--- config.mk ---
export PLATFORM = asap7
export DESIGN_NAME = wb_initiator_seq
export DESIGN_NICKNAME = d
export VERILOG_FILES = /design/src/rtl/wb_initiator_seq.sv
export SDC_FILE = /design/constraint.sdc
export NUM_CORES = 1
export LEC_CHECK = 0
export BUFFER_PORTS_ARGS = -buffer_cell BUFx3_ASAP7_75t_R
export CAP_MARGIN = 15
export CORE_UTILIZATION = 54
export CORNER = TC
export CTS_CLUSTER_DIAMETER = 30
export DETAILED_ROUTE_END_ITERATION = 12
export PLACE_DENSITY = 0.9
export SLEW_MARGIN = 20
export SYNTH_ARGS = -nofsm -noshare
export SYNTH_HDL_FRONTEND = slang
export SYNTH_SLANG_ARGS = --single-unit
--- constraint.sdc ---
# times in ps, capacitances in fF
create_clock -name wb_clk_i -period 450 [get_ports wb_clk_i]
set_input_delay 0 -clock wb_clk_i [delete_from_list [all_inputs] [get_ports wb_clk_i]]
set_output_delay 0 -clock wb_clk_i [all_outputs]
set_load 0.5 [all_outputs]
--- src/rtl/wb_initiator_seq.sv ---
// wb_initiator_seq: Wishbone B4 classic single-transfer initiator.
// One accepted command becomes one bus cycle and one ordered response.
module wb_initiator_seq #(
    parameter int AW      = 32,
    parameter int DW      = 32,
    parameter int TO_W    = 8,
    parameter int TIMEOUT = 255
) (
    input  logic            wb_clk_i,
    input  logic            wb_rst_ni,
    input  logic            cmd_valid_i,
    output logic            cmd_ready_o,
    input  logic            cmd_we_i,
    input  logic [AW-1:0]   cmd_adr_i,
    input  logic [DW-1:0]   cmd_dat_i,
    input  logic [DW/8-1:0] cmd_sel_i,
    output logic            rsp_valid_o,
    input  logic            rsp_ready_i,
    output logic [DW-1:0]   rsp_dat_o,
    output logic            rsp_err_o,
    output logic            busy_o,
    output logic            wbm_cyc_o,
    output logic            wbm_stb_o,
    output logic            wbm_we_o,
    output logic [DW/8-1:0] wbm_sel_o,
    output logic [AW-1:0]   wbm_adr_o,
    output logic [DW-1:0]   wbm_dat_o,
    input  logic            wbm_ack_i,
    input  logic [DW-1:0]   wbm_dat_i
);

    localparam int              SEL_W   = DW / 8;
    localparam logic            TO_EN   = (TIMEOUT != 0);
    localparam logic [TO_W-1:0] TO_LAST = TO_W'(TIMEOUT - 1);

    typedef enum logic [1:0] {
        IDLE,
        BUS,
        RESP
    } state_t;

    state_t          state_q;
    state_t          state_d;
    logic [TO_W-1:0] cnt_q;
    logic [TO_W-1:0] cnt_d;

    logic             cmd_ready_d;
    logic             cyc_d;
    logic             we_d;
    logic [SEL_W-1:0] sel_d;
    logic [AW-1:0]    adr_d;
    logic [DW-1:0]    dat_d;
    logic             rsp_valid_d;
    logic [DW-1:0]    rsp_dat_d;
    logic             rsp_err_d;

    assign busy_o    = (state_q != IDLE);
    assign wbm_stb_o = wbm_cyc_o;

    always_comb begin
        state_d     = state_q;
        cnt_d       = cnt_q;
        cmd_ready_d = cmd_ready_o;
        cyc_d       = wbm_cyc_o;
        we_d        = wbm_we_o;
        sel_d       = wbm_sel_o;
        adr_d       = wbm_adr_o;
        dat_d       = wbm_dat_o;
        rsp_valid_d = rsp_valid_o;
        rsp_dat_d   = rsp_dat_o;
        rsp_err_d   = rsp_err_o;

        unique case (state_q)
            IDLE: begin
                // Ready rises one edge after reset release.
                cmd_ready_d = 1'b1;
                if (cmd_valid_i && cmd_ready_o) begin
                    cmd_ready_d = 1'b0;
                    cyc_d       = 1'b1;
                    we_d        = cmd_we_i;
                    sel_d       = cmd_sel_i;
                    adr_d       = {cmd_adr_i[AW-1:2], 2'b00};
                    dat_d       = cmd_dat_i;
                    cnt_d       = '0;
                    state_d     = BUS;
                end
            end
            BUS: begin
                cnt_d = cnt_q + TO_W'(1);
                if (wbm_ack_i) begin
                    cyc_d       = 1'b0;
                    rsp_valid_d = 1'b1;
                    rsp_err_d   = 1'b0;
                    rsp_dat_d   = wbm_we_o ? '0 : wbm_dat_i;
                    state_d     = RESP;
                end else if (TO_EN && cnt_q == TO_LAST) begin
                    cyc_d       = 1'b0;
                    rsp_valid_d = 1'b1;
                    rsp_err_d   = 1'b1;
                    rsp_dat_d   = '0;
                    state_d     = RESP;
                end
            end
            RESP: begin
                if (rsp_ready_i) begin
                    rsp_valid_d = 1'b0;
                    cmd_ready_d = 1'b1;
                    state_d     = IDLE;
                end
            end
            default: begin
                state_d = IDLE;
            end
        endcase
    end

    always_ff @(posedge wb_clk_i) begin
        if (!wb_rst_ni) begin
            state_q     <= IDLE;
            cnt_q       <= '0;
            cmd_ready_o <= 1'b0;
            wbm_cyc_o   <= 1'b0;
            wbm_we_o    <= 1'b0;
            wbm_sel_o   <= '0;
            wbm_adr_o   <= '0;
            wbm_dat_o   <= '0;
            rsp_valid_o <= 1'b0;
            rsp_dat_o   <= '0;
            rsp_err_o   <= 1'b0;
        end else begin
            state_q     <= state_d;
            cnt_q       <= cnt_d;
            cmd_ready_o <= cmd_ready_d;
            wbm_cyc_o   <= cyc_d;
            wbm_we_o    <= we_d;
            wbm_sel_o   <= sel_d;
            wbm_adr_o   <= adr_d;
            wbm_dat_o   <= dat_d;
            rsp_valid_o <= rsp_valid_d;
            rsp_dat_o   <= rsp_dat_d;
            rsp_err_o   <= rsp_err_d;
        end
    end

endmodule

==> metrics.yaml, run 1 <==
job:
  drv_cap: 0
pwr:
  power.total_w: 0.00102
  p_per_area_nw_per_um2: 8600
  peakVddDrop_mv: 3.81
  total_leakage_power_nw: 128
route:
  wl_m3_mm: 1.52
  drtIter0Drc: 148
  top_layer: "M7"
  ant_nets: 0
  firstDrtPassIters: 4
  drc_errors: 0
  vias: 8179
  wl_m4_um: 380
  routedWlPerCell_um: 2.63
  routed_wl_mm: 2.98
  via_per_inst: 7.23
  wl_m2_um: 757
placed_design:
  dpl.hpwl_mm: 1.18
  place.gp.congestion: 0.557
  placed_area_um2: 89.0
  dp_cells: 811
  port_buffers: 208
synth:
  synth_compound_area_share_pct: 25.0
  synthAdderAreaFrac_pct: 0
  yosys.area.top_type: "DFFHQNx1"
  ys_seq_elements: 113
  yosysSeqAreaShare_pct: 46.0
  synthTopCellsByCount: "113 x DFFHQNx1, 113 x INVx1, 72 x OA211x2"
  synth_cells: 560
  yosys.cell_types.count: 25
  synth_comb_area_leader: "compound AO/OA/AOI/OAI gates"
  yosysTopAreaCellShare_pct: 46.0
  netlist_area_um2: 71.7
  synth_warnings: 1
  synth_area_leaders: "DFFHQNx1 46%, OA211x2 12%, OR2x2 8.2%"
  synth_ff_type: "DFFHQNx1"
  synthArstFlopShare_pct: 0
  synth_area_per_cell_um2: 0.128
  synthXorXnorAreaFrac_pct: 0
  yosys.area_share.simple_pct: 16.8
timing:
  finalClockSkew_ps: 5.88
  setup_tns_ps: 0
  rsz0062_at_grt: "no"
  hold_viol_final: 0
  setup_viol: 0
  min_period_ps: 381
  fin_crit_sh_pct: 84.7
  drv_slew: 0
  max_freq_mhz: 2620
  relSlewSlack_pct: 27.0
  worst_slew_pin_slew_ps: 234
clocking:
  post_cts_resized: 0
  clock_sink_count: 113
  path_clk_slew_ps: 16
  cts-htree-levels: 4
  cts-root-buf: "BUFx4"
  worstSkewPairLatency_ps: 84
  cts-buffers-inserted: 17
  cts_setup_buffers: 0
  clk_path_buf_depth: 2
  cts_tree: "done"
  cts_hold_buf: 169
setup_path:
  crit_end: "rsp_dat_o[8]$_SDFFE_PN0P_"
  endpoint_kind: "flop"
  crit_start: "state_q[0]$_SDFFE_PN0P_"
  startpoint_type: "flop"
  required_ps: 519
  worstReg2RegStart: "state_q[0]$_SDFFE_PN0P_"
  ff2ff_setup_slack_ps: 69
  critPathArrivalTime_ps: 450
  reg2reg_depth: 5
  reg2reg_to: "rsp_dat_o[8]$_SDFFE_PN0P_"
  crit_type: "reg2reg"
  path_max_fanout: 35
global_route:
  grt_usage_pct: 15.2
  grt_overflow: 0
  grt_max_degree: 117
  grt_pass1_wl_mm: 3.46
  grt_pass1_vias: 7048
layout:
  final_cell_area_um2: 118
  area_growth_pct: 64.9
  diodes: 0
  n_fill_cell: 295
  nNetsFinal: 1141
  postLayoutCoreUtil_pct: 91.1
  layout.cells.non_filler: 1132
  drive_above_1_share_pct: 68.1
floorplan:
  ioPinCount: 213
  dieArea_um2: 183
  row_count: 42
  die_y_um: 13.5
  placeableCoreArea_um2: 130
  dieWidth_um: 13.5
  start_util_pct: 55.2
run_status:
  status: "completed"
hold_path:
  hold_path_class: "in2reg"
## worst min-delay path by stage
stage                              from                         end  slack [ps]  cells after the start
after global routing      cmd_adr_i[21]  wbm_adr_o[21]$_SDFFE_PN0P_         0.4                      5
after global placement        wbm_ack_i      rsp_err_o$_SDFFE_PN0P_          23                      2
after CTS                      cmd_we_i       wbm_we_o$_SDFFE_PN0P_         -31                      3
after detailed placement      wbm_ack_i      rsp_err_o$_SDFFE_PN0P_          23                      2
final                      cmd_sel_i[3]   wbm_sel_o[3]$_SDFFE_PN0P_           3                      5
after floorplan               wbm_ack_i      rsp_err_o$_SDFFE_PN0P_           3                      1
## cell families (layout without fill, tap and decap cells)
family                 count (synthesis)  after routing
other                                  1              2
AOI/OAI and AO/OA                    154            154
buffers and inverters                158            645
and+or+nand+nor                      134            134
DFF                                  113            113
## through the flow
step	worst slack (ps)	hold WS (ps)
after CTS	108	-30.5
after detailed placement	125	23.3
after global placement	130	23.4
final	69.0	2.60
after global routing	69.5	0.384
after floorplan	208	3.34
## sequential cells by signal, summed over array words and instances (netlist names)
register / cells
rsp_err_o: 1
state_q: 2
wbm_sel_o: 4
wbm_dat_o: 32
cnt_q: 8
cmd_ready_o: 1
wbm_adr_o: 30
rsp_valid_o: 1
rsp_dat_o: 32
wbm_cyc_o: 1
wbm_we_o: 1
## worst max-delay path: stages (launching register included)
cell      delay [ps]
DFFHQNx1          85
INVx1             51
NAND2x1          118
AO22x1            59
BUFx2             22
OA21x2            21
## cell type report
class                      count  area [µm²]  share of cell area, %
clock buffer                  29        7.23                   6.12
clock inverter                 3       0.277                  0.234
inverter                     113        4.94                   4.18
multi-input combinational    288        30.0                   25.4
sequential                   113        33.0                   27.9
tap                           84        2.45                   2.07
tie                            2      0.0875                 0.0740
timing repair buffer         500        40.3                   34.1
## routing by layer
layer | track usage (%) | vias up
M3 | 33.5 | 980
M6 | 0 | 2
M4 | 5.14 | 268
M5 | 8.98 | 4
M2 | 26.3 | 4108
M7 | 0 | -
M1 | - | 2817
## report_power, final
group | switching (W) | leakage, nW | total [W] | internal (W)
logic | 0.0000733 | 91.4 | 0.000184 | 0.000111
clock network | 0.000147 | 11.5 | 0.000495 | 0.000347
registers | 0.00000923 | 25.1 | 0.000339 | 0.000330
total | 0.000230 | 128 | 0.00102 | 0.000787
## cell usage in the layout, fill, tap and decap left out, drive strengths merged
master	synthesis	routed
AO32	2	2
AND3	38	38
OA211	72	72
DFFHQN	113	113
OR4	4	4
INV	113	116
OAI21	3	3
AND2	1	1
OR5	2	2
OA21	40	40
TIELO	1	2
AND4	6	6
NOR2	2	2
AO22	32	32
AO21	3	3
NAND2	6	6
NOR3	1	1
AOI221	1	1
OR2	67	67
OR3	7	7
OA31	1	1
BUF	45	529
(Power assumes the default switching activity.)
==> inputs of run 2 (changes only) <==
--- a/config.mk
+++ b/config.mk
@@ -7,11 +7,11 @@
 export LEC_CHECK = 0
 export BUFFER_PORTS_ARGS = -buffer_cell BUFx3_ASAP7_75t_R
 export CAP_MARGIN = 15
-export CORE_UTILIZATION = 54
+export CORE_UTILIZATION = 46
 export CORNER = TC
 export CTS_CLUSTER_DIAMETER = 30
 export DETAILED_ROUTE_END_ITERATION = 12
-export PLACE_DENSITY = 0.9
+export PLACE_DENSITY = 0.83
 export SLEW_MARGIN = 20
 export SYNTH_ARGS = -nofsm -noshare
 export SYNTH_HDL_FRONTEND = slang
==> constraint.sdc (replaced) <==
# times in ps, capacitances in fF
create_clock -name wb_clk_i -period 350 [get_ports wb_clk_i]
set_input_delay 0 -clock wb_clk_i [delete_from_list [all_inputs] [get_ports wb_clk_i]]
set_output_delay 0 -clock wb_clk_i [all_outputs]
set_load 0.5 [all_outputs]
==> run 2 against run 1 <==
Effect of this change: routed wire length decreased by 18%; final cell count increased by 2.0%; count of clock-buffer cells in the layout decreased by 1; fmax increased by 20%; non-clock buffer count increased by 18; highest routed layer is now M5.
==> metrics.yaml, run 2 (synthesis results as in run 1) <==
run_status:
  status: "completed"
clocking:
  clk_path_buf_depth: 2  # unchanged
  worstSkewPairLatency_ps: 82  # about the same
  cts-htree-levels: 4  # unchanged
  cts-root-buf: "BUFx4"
  cts_hold_buf: 172  # +1.8%
  cts_tree: "done"
  path_clk_slew_ps: 15  # about the same
  clock_sink_count: 113  # unchanged
  cts-buffers-inserted: 17  # unchanged
  post_cts_resized: 0  # unchanged
  cts_setup_buffers: 0  # unchanged
route:
  drc_errors: 0  # unchanged
  via_per_inst: 6.53  # -9.6%
  ant_nets: 0  # unchanged
  routed_wl_mm: 2.43  # -18%
  firstDrtPassIters: 6  # +2
  routedWlPerCell_um: 2.10  # -20%
  vias: 7542  # -7.8%
  drtIter0Drc: 166  # +12%
layout:
  final_common_cell: "BUFx2"
  layout_common_cells: "302 x BUFx2, 215 x BUFx3, 113 x INVx1, 113 x DFFHQNx1, 72 x OA211x2"
  final_cell_area_um2: 118  # -0.20%
  drive_above_1_share_pct: 68.6  # +0.51 points
  top_regs: "rsp_dat_o x32, wbm_dat_o x32, wbm_adr_o x30"
  area_growth_pct: 64.6
  nNetsFinal: 1159  # +1.6%
  diodes: 0  # unchanged
timing:
  drv_slew: 0  # unchanged
  fin_crit_sh_pct: 90.8  # +6.2 points
  setup_tns_ps: 0  # unchanged
  rsz0062_at_grt: "no"
  hold_viol_final: 0  # unchanged
  finalClockSkew_ps: 5.57  # -0.310 ps
  min_period_ps: 318  # -63.1 ps
  worst_slew_pin_slew_ps: 245  # +11.6 ps
  relSlewSlack_pct: 23.4  # -3.6 points
  max_freq_mhz: 3150  # +20%
  setup_viol: 0  # unchanged
setup_path:
  endpoint_kind: "flop"
  crit_type: "reg2reg"
  path_max_fanout: 24  # -31%
  critPathArrivalTime_ps: 393  # -57 ps
  startpoint_type: "flop"
  ff2ff_setup_slack_ps: 32  # -37 ps
  required_ps: 425  # -94 ps
floorplan:
  ioPinCount: 213  # unchanged
  placeableCoreArea_um2: 151  # +16%
  start_util_pct: 47.5  # -7.7 points
  row_count: 45  # +7.1%
  dieArea_um2: 210  # +15%
  die_y_um: 14.5  # +7.1%
  dieWidth_um: 14.5  # +7.1%
placed_design:
  place.gp.congestion: 0.545  # -2.1%
  port_buffers: 208  # unchanged
  dpl.hpwl_mm: 1.21  # +2.3%
  placed_area_um2: 89.9  # +0.95%
global_route:
  grt_max_degree: 69  # -41%
  grt_overflow: 0  # unchanged
  grt_pass1_wl_mm: 3.04  # -12%
  grt_pass1_vias: 6468  # -8.2%
  grt_usage_pct: 11.2  # -4.0 points
hold_path:
  hold_path_class: "in2reg"
pwr:
  pwr-share-clk_pct: 44.4  # -4.2 points
  peakVddDrop_mv: 3.78  # -0.76%
  pwr-share-comb_pct: 19.2  # +1.1 points
  p_per_area_nw_per_um2: 10100  # +18%
  total_leakage_power_nw: 128  # -0.21%
  switchingPower_w: 0.000264  # +15%
  p_sw_share_pct: 22.1  # -0.48 points
  seqPwrFrac_pct: 36.4  # +3.1 points
  p_int_w: 0.000931  # +18%
job:
  drv_cap: 0  # unchanged
-- run 2: changes by cell type in the layout (fill, tap and decap cells not counted), sizes merged --
cell and change:
BUF +17
-- run 2: final timing paths --
kind,startpoint,to,cells past startpoint
max,cnt_q[5]$_SDFFE_PN0P_,rsp_dat_o[0]$_SDFFE_PN0P_,5
min,cmd_dat_i[19],wbm_dat_o[19]$_SDFFE_PN0P_,5
max reg2reg,cnt_q[5]$_SDFFE_PN0P_,rsp_dat_o[0]$_SDFFE_PN0P_,5
min reg2reg,rsp_valid_o$_SDFFE_PN0P_,rsp_valid_o$_SDFFE_PN0P_,2
-- run 2: layer usage --
layer | global-route usage, % | vias to the layer above | wire (µm)
M1 | - | 2852 | -
M4 | 4.26 | 174 | 235
M5 | 5.19 | 0 | 154
M7 | 0 | - | 0
M2 | 21.3 | 3908 | 692
M3 | 23.8 | 608 | 1340
M6 | 0 | 0 | 0
-- run 2: area by class of cell --
cell class / count / area (µm²)
clock buffer: 28 / 6.05
clock inverter: 3 / 0.219
fill: 522 / 32.9
inverter: 113 / 4.94
multi-input combinational: 288 / 30.0
sequential: 113 / 33.0
tap: 90 / 2.62
tie: 2 / 0.0875
timing repair buffer: 518 / 41.1
-- run 2: per-stage QoR --
stage	utilization, %	worst slack (ps)	std cells	total power, W	hold WS (ps)
floorplan	-	108	561	0.000536	3.34
global placement	59.5	53.9	824	0.000604	23.1
detailed placement	59.5	51.0	824	0.000607	23.1
CTS	72.0	46.5	1027	0.00116	-31.0
global route	78.2	28.8	1155	0.00122	0.976
finish	78.2	32.2	1155	0.00120	4.08
-- run 2: power groups by stage --
stage          clock network, W  registers (W)  logic (W)
3_5_place_dp                  0       0.000444   0.000163
3_3_place_gp                  0       0.000444   0.000160
6_report               0.000531       0.000434   0.000230
2_1_floorplan                 0       0.000443  0.0000929
4_1_cts                0.000528       0.000433   0.000197
5_1_grt                0.000545       0.000435   0.000238
-- run 2: worst max-delay path, stage by stage (launching register included) --
cell	delay, ps
DFFHQNx1	67
OR4x1	44
OR5x1	84
BUFx3	55
AND3x1	28
OA21x2	24
==> inputs of run 3 (changes only) <==
--- a/config.mk
+++ b/config.mk
@@ -7,11 +7,13 @@
 export LEC_CHECK = 0
 export BUFFER_PORTS_ARGS = -buffer_cell BUFx3_ASAP7_75t_R
 export CAP_MARGIN = 15
-export CORE_UTILIZATION = 46
+export CELL_PAD_IN_SITES_DETAIL_PLACEMENT = 1
+export CELL_PAD_IN_SITES_GLOBAL_PLACEMENT = 1
+export CORE_UTILIZATION = 34
 export CORNER = TC
 export CTS_CLUSTER_DIAMETER = 30
 export DETAILED_ROUTE_END_ITERATION = 12
-export PLACE_DENSITY = 0.83
+export PLACE_DENSITY = 0.81
 export SLEW_MARGIN = 20
 export SYNTH_ARGS = -nofsm -noshare
 export SYNTH_HDL_FRONTEND = slang
==> constraint.sdc (replaced) <==
# times in ps, capacitances in fF
create_clock -name wb_clk_i -period 350 [get_ports wb_clk_i]
set_input_delay 0 -clock wb_clk_i [delete_from_list [all_inputs] [get_ports wb_clk_i]]
set_output_delay 0 -clock wb_clk_i [all_outputs]
set_load 1 [all_outputs]
==> run 3 against run 2 <==
Effect of this change: cell area grew 1.4%; final cell count is 3.6% higher; clock power down 12%; fmax shrank 0.23%; sequential share of layout area decreased by 0.38 points; via count down 2.3%; clock skew shrank 0.84 ps; register-to-register slack hardly changed; critical endpoint is now rsp_dat_o[9]$_SDFFE_PN0P_; largest power group unchanged.
==> metrics.yaml, run 3 (synthesis results as in run 1) <==
layout:
  area_growth_pct: 66.8
  n_fill_cell: 1603  # +210%
  layout.cells.non_filler: 1197  # +3.6%
  final_common_cell: "BUFx2"
  drive_above_1_share_pct: 69.4  # +0.75 points
  diodes: 0  # unchanged
  nNetsFinal: 1185  # +2.2%
  regArea_um2: 33.0  # unchanged
  top_regs: "rsp_dat_o x32, wbm_dat_o x32, wbm_adr_o x30"
  layout_common_cells: "328 x BUFx2, 215 x BUFx3, 113 x INVx1, 113 x DFFHQNx1, 72 x OA211x2"
  multi_input_area_um2: 30.0  # unchanged
floorplan:
  dieWidth_um: 16.5  # +14%
  placeableCoreArea_um2: 207  # +37%
  start_util_pct: 34.6  # -13 points
  row_count: 53  # +18%
  dieArea_um2: 273  # +30%
  ioPinCount: 213  # unchanged
  die_y_um: 16.5  # +14%
clocking:
  cts-root-buf: "BUFx4"
  cts_hold_buf: 177  # +2.9%
  clk_path_buf_depth: 2  # unchanged
  post_cts_resized: 0  # unchanged
  worstSkewPairLatency_ps: 81  # about the same
  path_clk_slew_ps: 14  # about the same
  cts-buffers-inserted: 17  # unchanged
  clock_sink_count: 113  # unchanged
  cts_setup_buffers: 0  # unchanged
  cts-htree-levels: 4  # unchanged
  cts_tree: "done"
pwr:
  p_per_area_nw_per_um2: 9520  # -6.0%
  total_leakage_power_nw: 130  # +1.9%
  peakVddDrop_mv: 2.97  # -21%
  power.total_w: 0.00114  # -4.7%
global_route:
  grt_pass1_wl_mm: 3.31  # +8.9%
  top_usage_layer: "M3"
  m4_usage_pct: 3.44  # -0.82 points
  grt_max_degree: 69  # unchanged
  grt_use_m2_pct: 18.3  # -3.0 points
  grtUsagem3_pct: 21.2  # -2.6 points
  grt_overflow: 0  # unchanged
  grt_pass1_vias: 6671  # +3.1%
  grt_usage_pct: 9.66  # -1.5 points
timing:
  relSlewSlack_pct: 51.7  # +28 points
  fin_crit_sh_pct: 91.0  # +0.21 points
  max_freq_mhz: 3140  # -0.23%
  setup_slack_ps: 31.4  # -0.743 ps
  worst_slew_pin_slew_ps: 155  # -90.7 ps
  min_period_ps: 319  # +0.743 ps
  finalClockSkew_ps: 4.74  # -0.837 ps
  setup_tns_ps: 0  # unchanged
  drv_slew: 0  # unchanged
  rsz0062_at_grt: "no"
  setup_viol: 0  # unchanged
  hold_viol_final: 0  # unchanged
job:
  drv_cap: 0  # unchanged
setup_path:
  critPathArrivalTime_ps: 394  # about the same
  crit_type: "reg2reg"
  endpoint_kind: "flop"
  cpPeakStageDelay_ps: 84  # about the same
  cp_num_cells: 6  # +1
  slowest_stage: "OR5x1"
  reg2reg_depth: 6  # +1
  required_ps: 425  # about the same
  critPathTopFamily: "simple AND/OR/NAND/NOR gates"
  startpoint_type: "flop"
  path_buf_inv: 2  # +1
  path_max_fanout: 24  # unchanged
  path_cells: "OR4x1, OR5x1, BUFx6f, AND3x1, OA21x2, BUFx2"
hold_path:
  holdPathStages: 5  # unchanged
  hold_path_class: "in2reg"
placed_design:
  place.gp.congestion: 0.544  # -0.18%
  dp_cells: 841  # +2.1%
  post-place-ws_ps: 59.8  # +8.85 ps
  port_buffers: 208  # unchanged
  dpl.hpwl_mm: 1.28  # +5.9%
route:
  drc_errors: 0  # unchanged
  via_per_inst: 6.16  # -5.7%
  vias: 7371  # -2.3%
  drtIter0Drc: 137  # -17%
  firstDrtPassIters: 3  # -3
  routedWlPerCell_um: 2.13  # +1.4%
  routed_wl_mm: 2.55  # +5.1%
  ant_nets: 0  # unchanged
run_status:
  status: "completed"
-- run 3: cell types whose count changed in the layout (fill, tap and decap cells not counted), sizes merged --
cell  change
INV       +3
BUF      +23
-- run 3: path summary, 6_finish.rpt --
| kind | startpoint | end | slack, ps |
|---|---|---|---|
| max | cnt_q[5]$_SDFFE_PN0P_ | rsp_dat_o[9]$_SDFFE_PN0P_ | 31 |
| min | cmd_dat_i[4] | wbm_dat_o[4]$_SDFFE_PN0P_ | 4 |
| max reg2reg | cnt_q[5]$_SDFFE_PN0P_ | rsp_dat_o[9]$_SDFFE_PN0P_ | 31 |
| min reg2reg | rsp_valid_o$_SDFFE_PN0P_ | rsp_valid_o$_SDFFE_PN0P_ | 71 |
-- run 3: area by class of cell --
class	count	area share [%]
clock buffers	25	4.17
clock inverters	6	0.390
flip-flops and latches	113	27.5
well taps	106	2.58
multi-input cells	288	25.1
repair buffers	544	36.0
tie cells	2	0.0731
inverters	113	4.13
-- run 3: power by group --
part | leakage, nW | internal, W | switching, W | total (W)
Sequential | 25.1 | 0.000424 | 0.00000968 | 0.000434
Combinational | 97.1 | 0.000144 | 0.0000927 | 0.000237
Clock | 7.93 | 0.000300 | 0.000168 | 0.000468
Total | 130 | 0.000869 | 0.000270 | 0.00114
-- run 3: per-stage QoR --
step / utilization, % / hold slack, ps / cell area, µm²
CTS: 52.5 / -31.7 / 109
floorplan: - / 3.34 / 71.7
finish: 57.8 / 4.15 / 120
global route: 57.8 / -0.0924 / 120
global placement: 43.7 / 22.6 / 90.5
detailed placement: 43.7 / 22.4 / 90.5
-- run 3: worst min-delay path: cells and delay by family --
kind,cells,cell delay [ps]
buf+inv,3,44
compound gates,1,22
simple gates,1,17
-- run 3: routing by layer --
metal | wire, µm | share of wire, %
M7 | 0 | 0
M2 | 795 | 31
M6 | 0 | 0
M5 | 169 | 6.6
M3 | 1390 | 55
M4 | 194 | 7.6
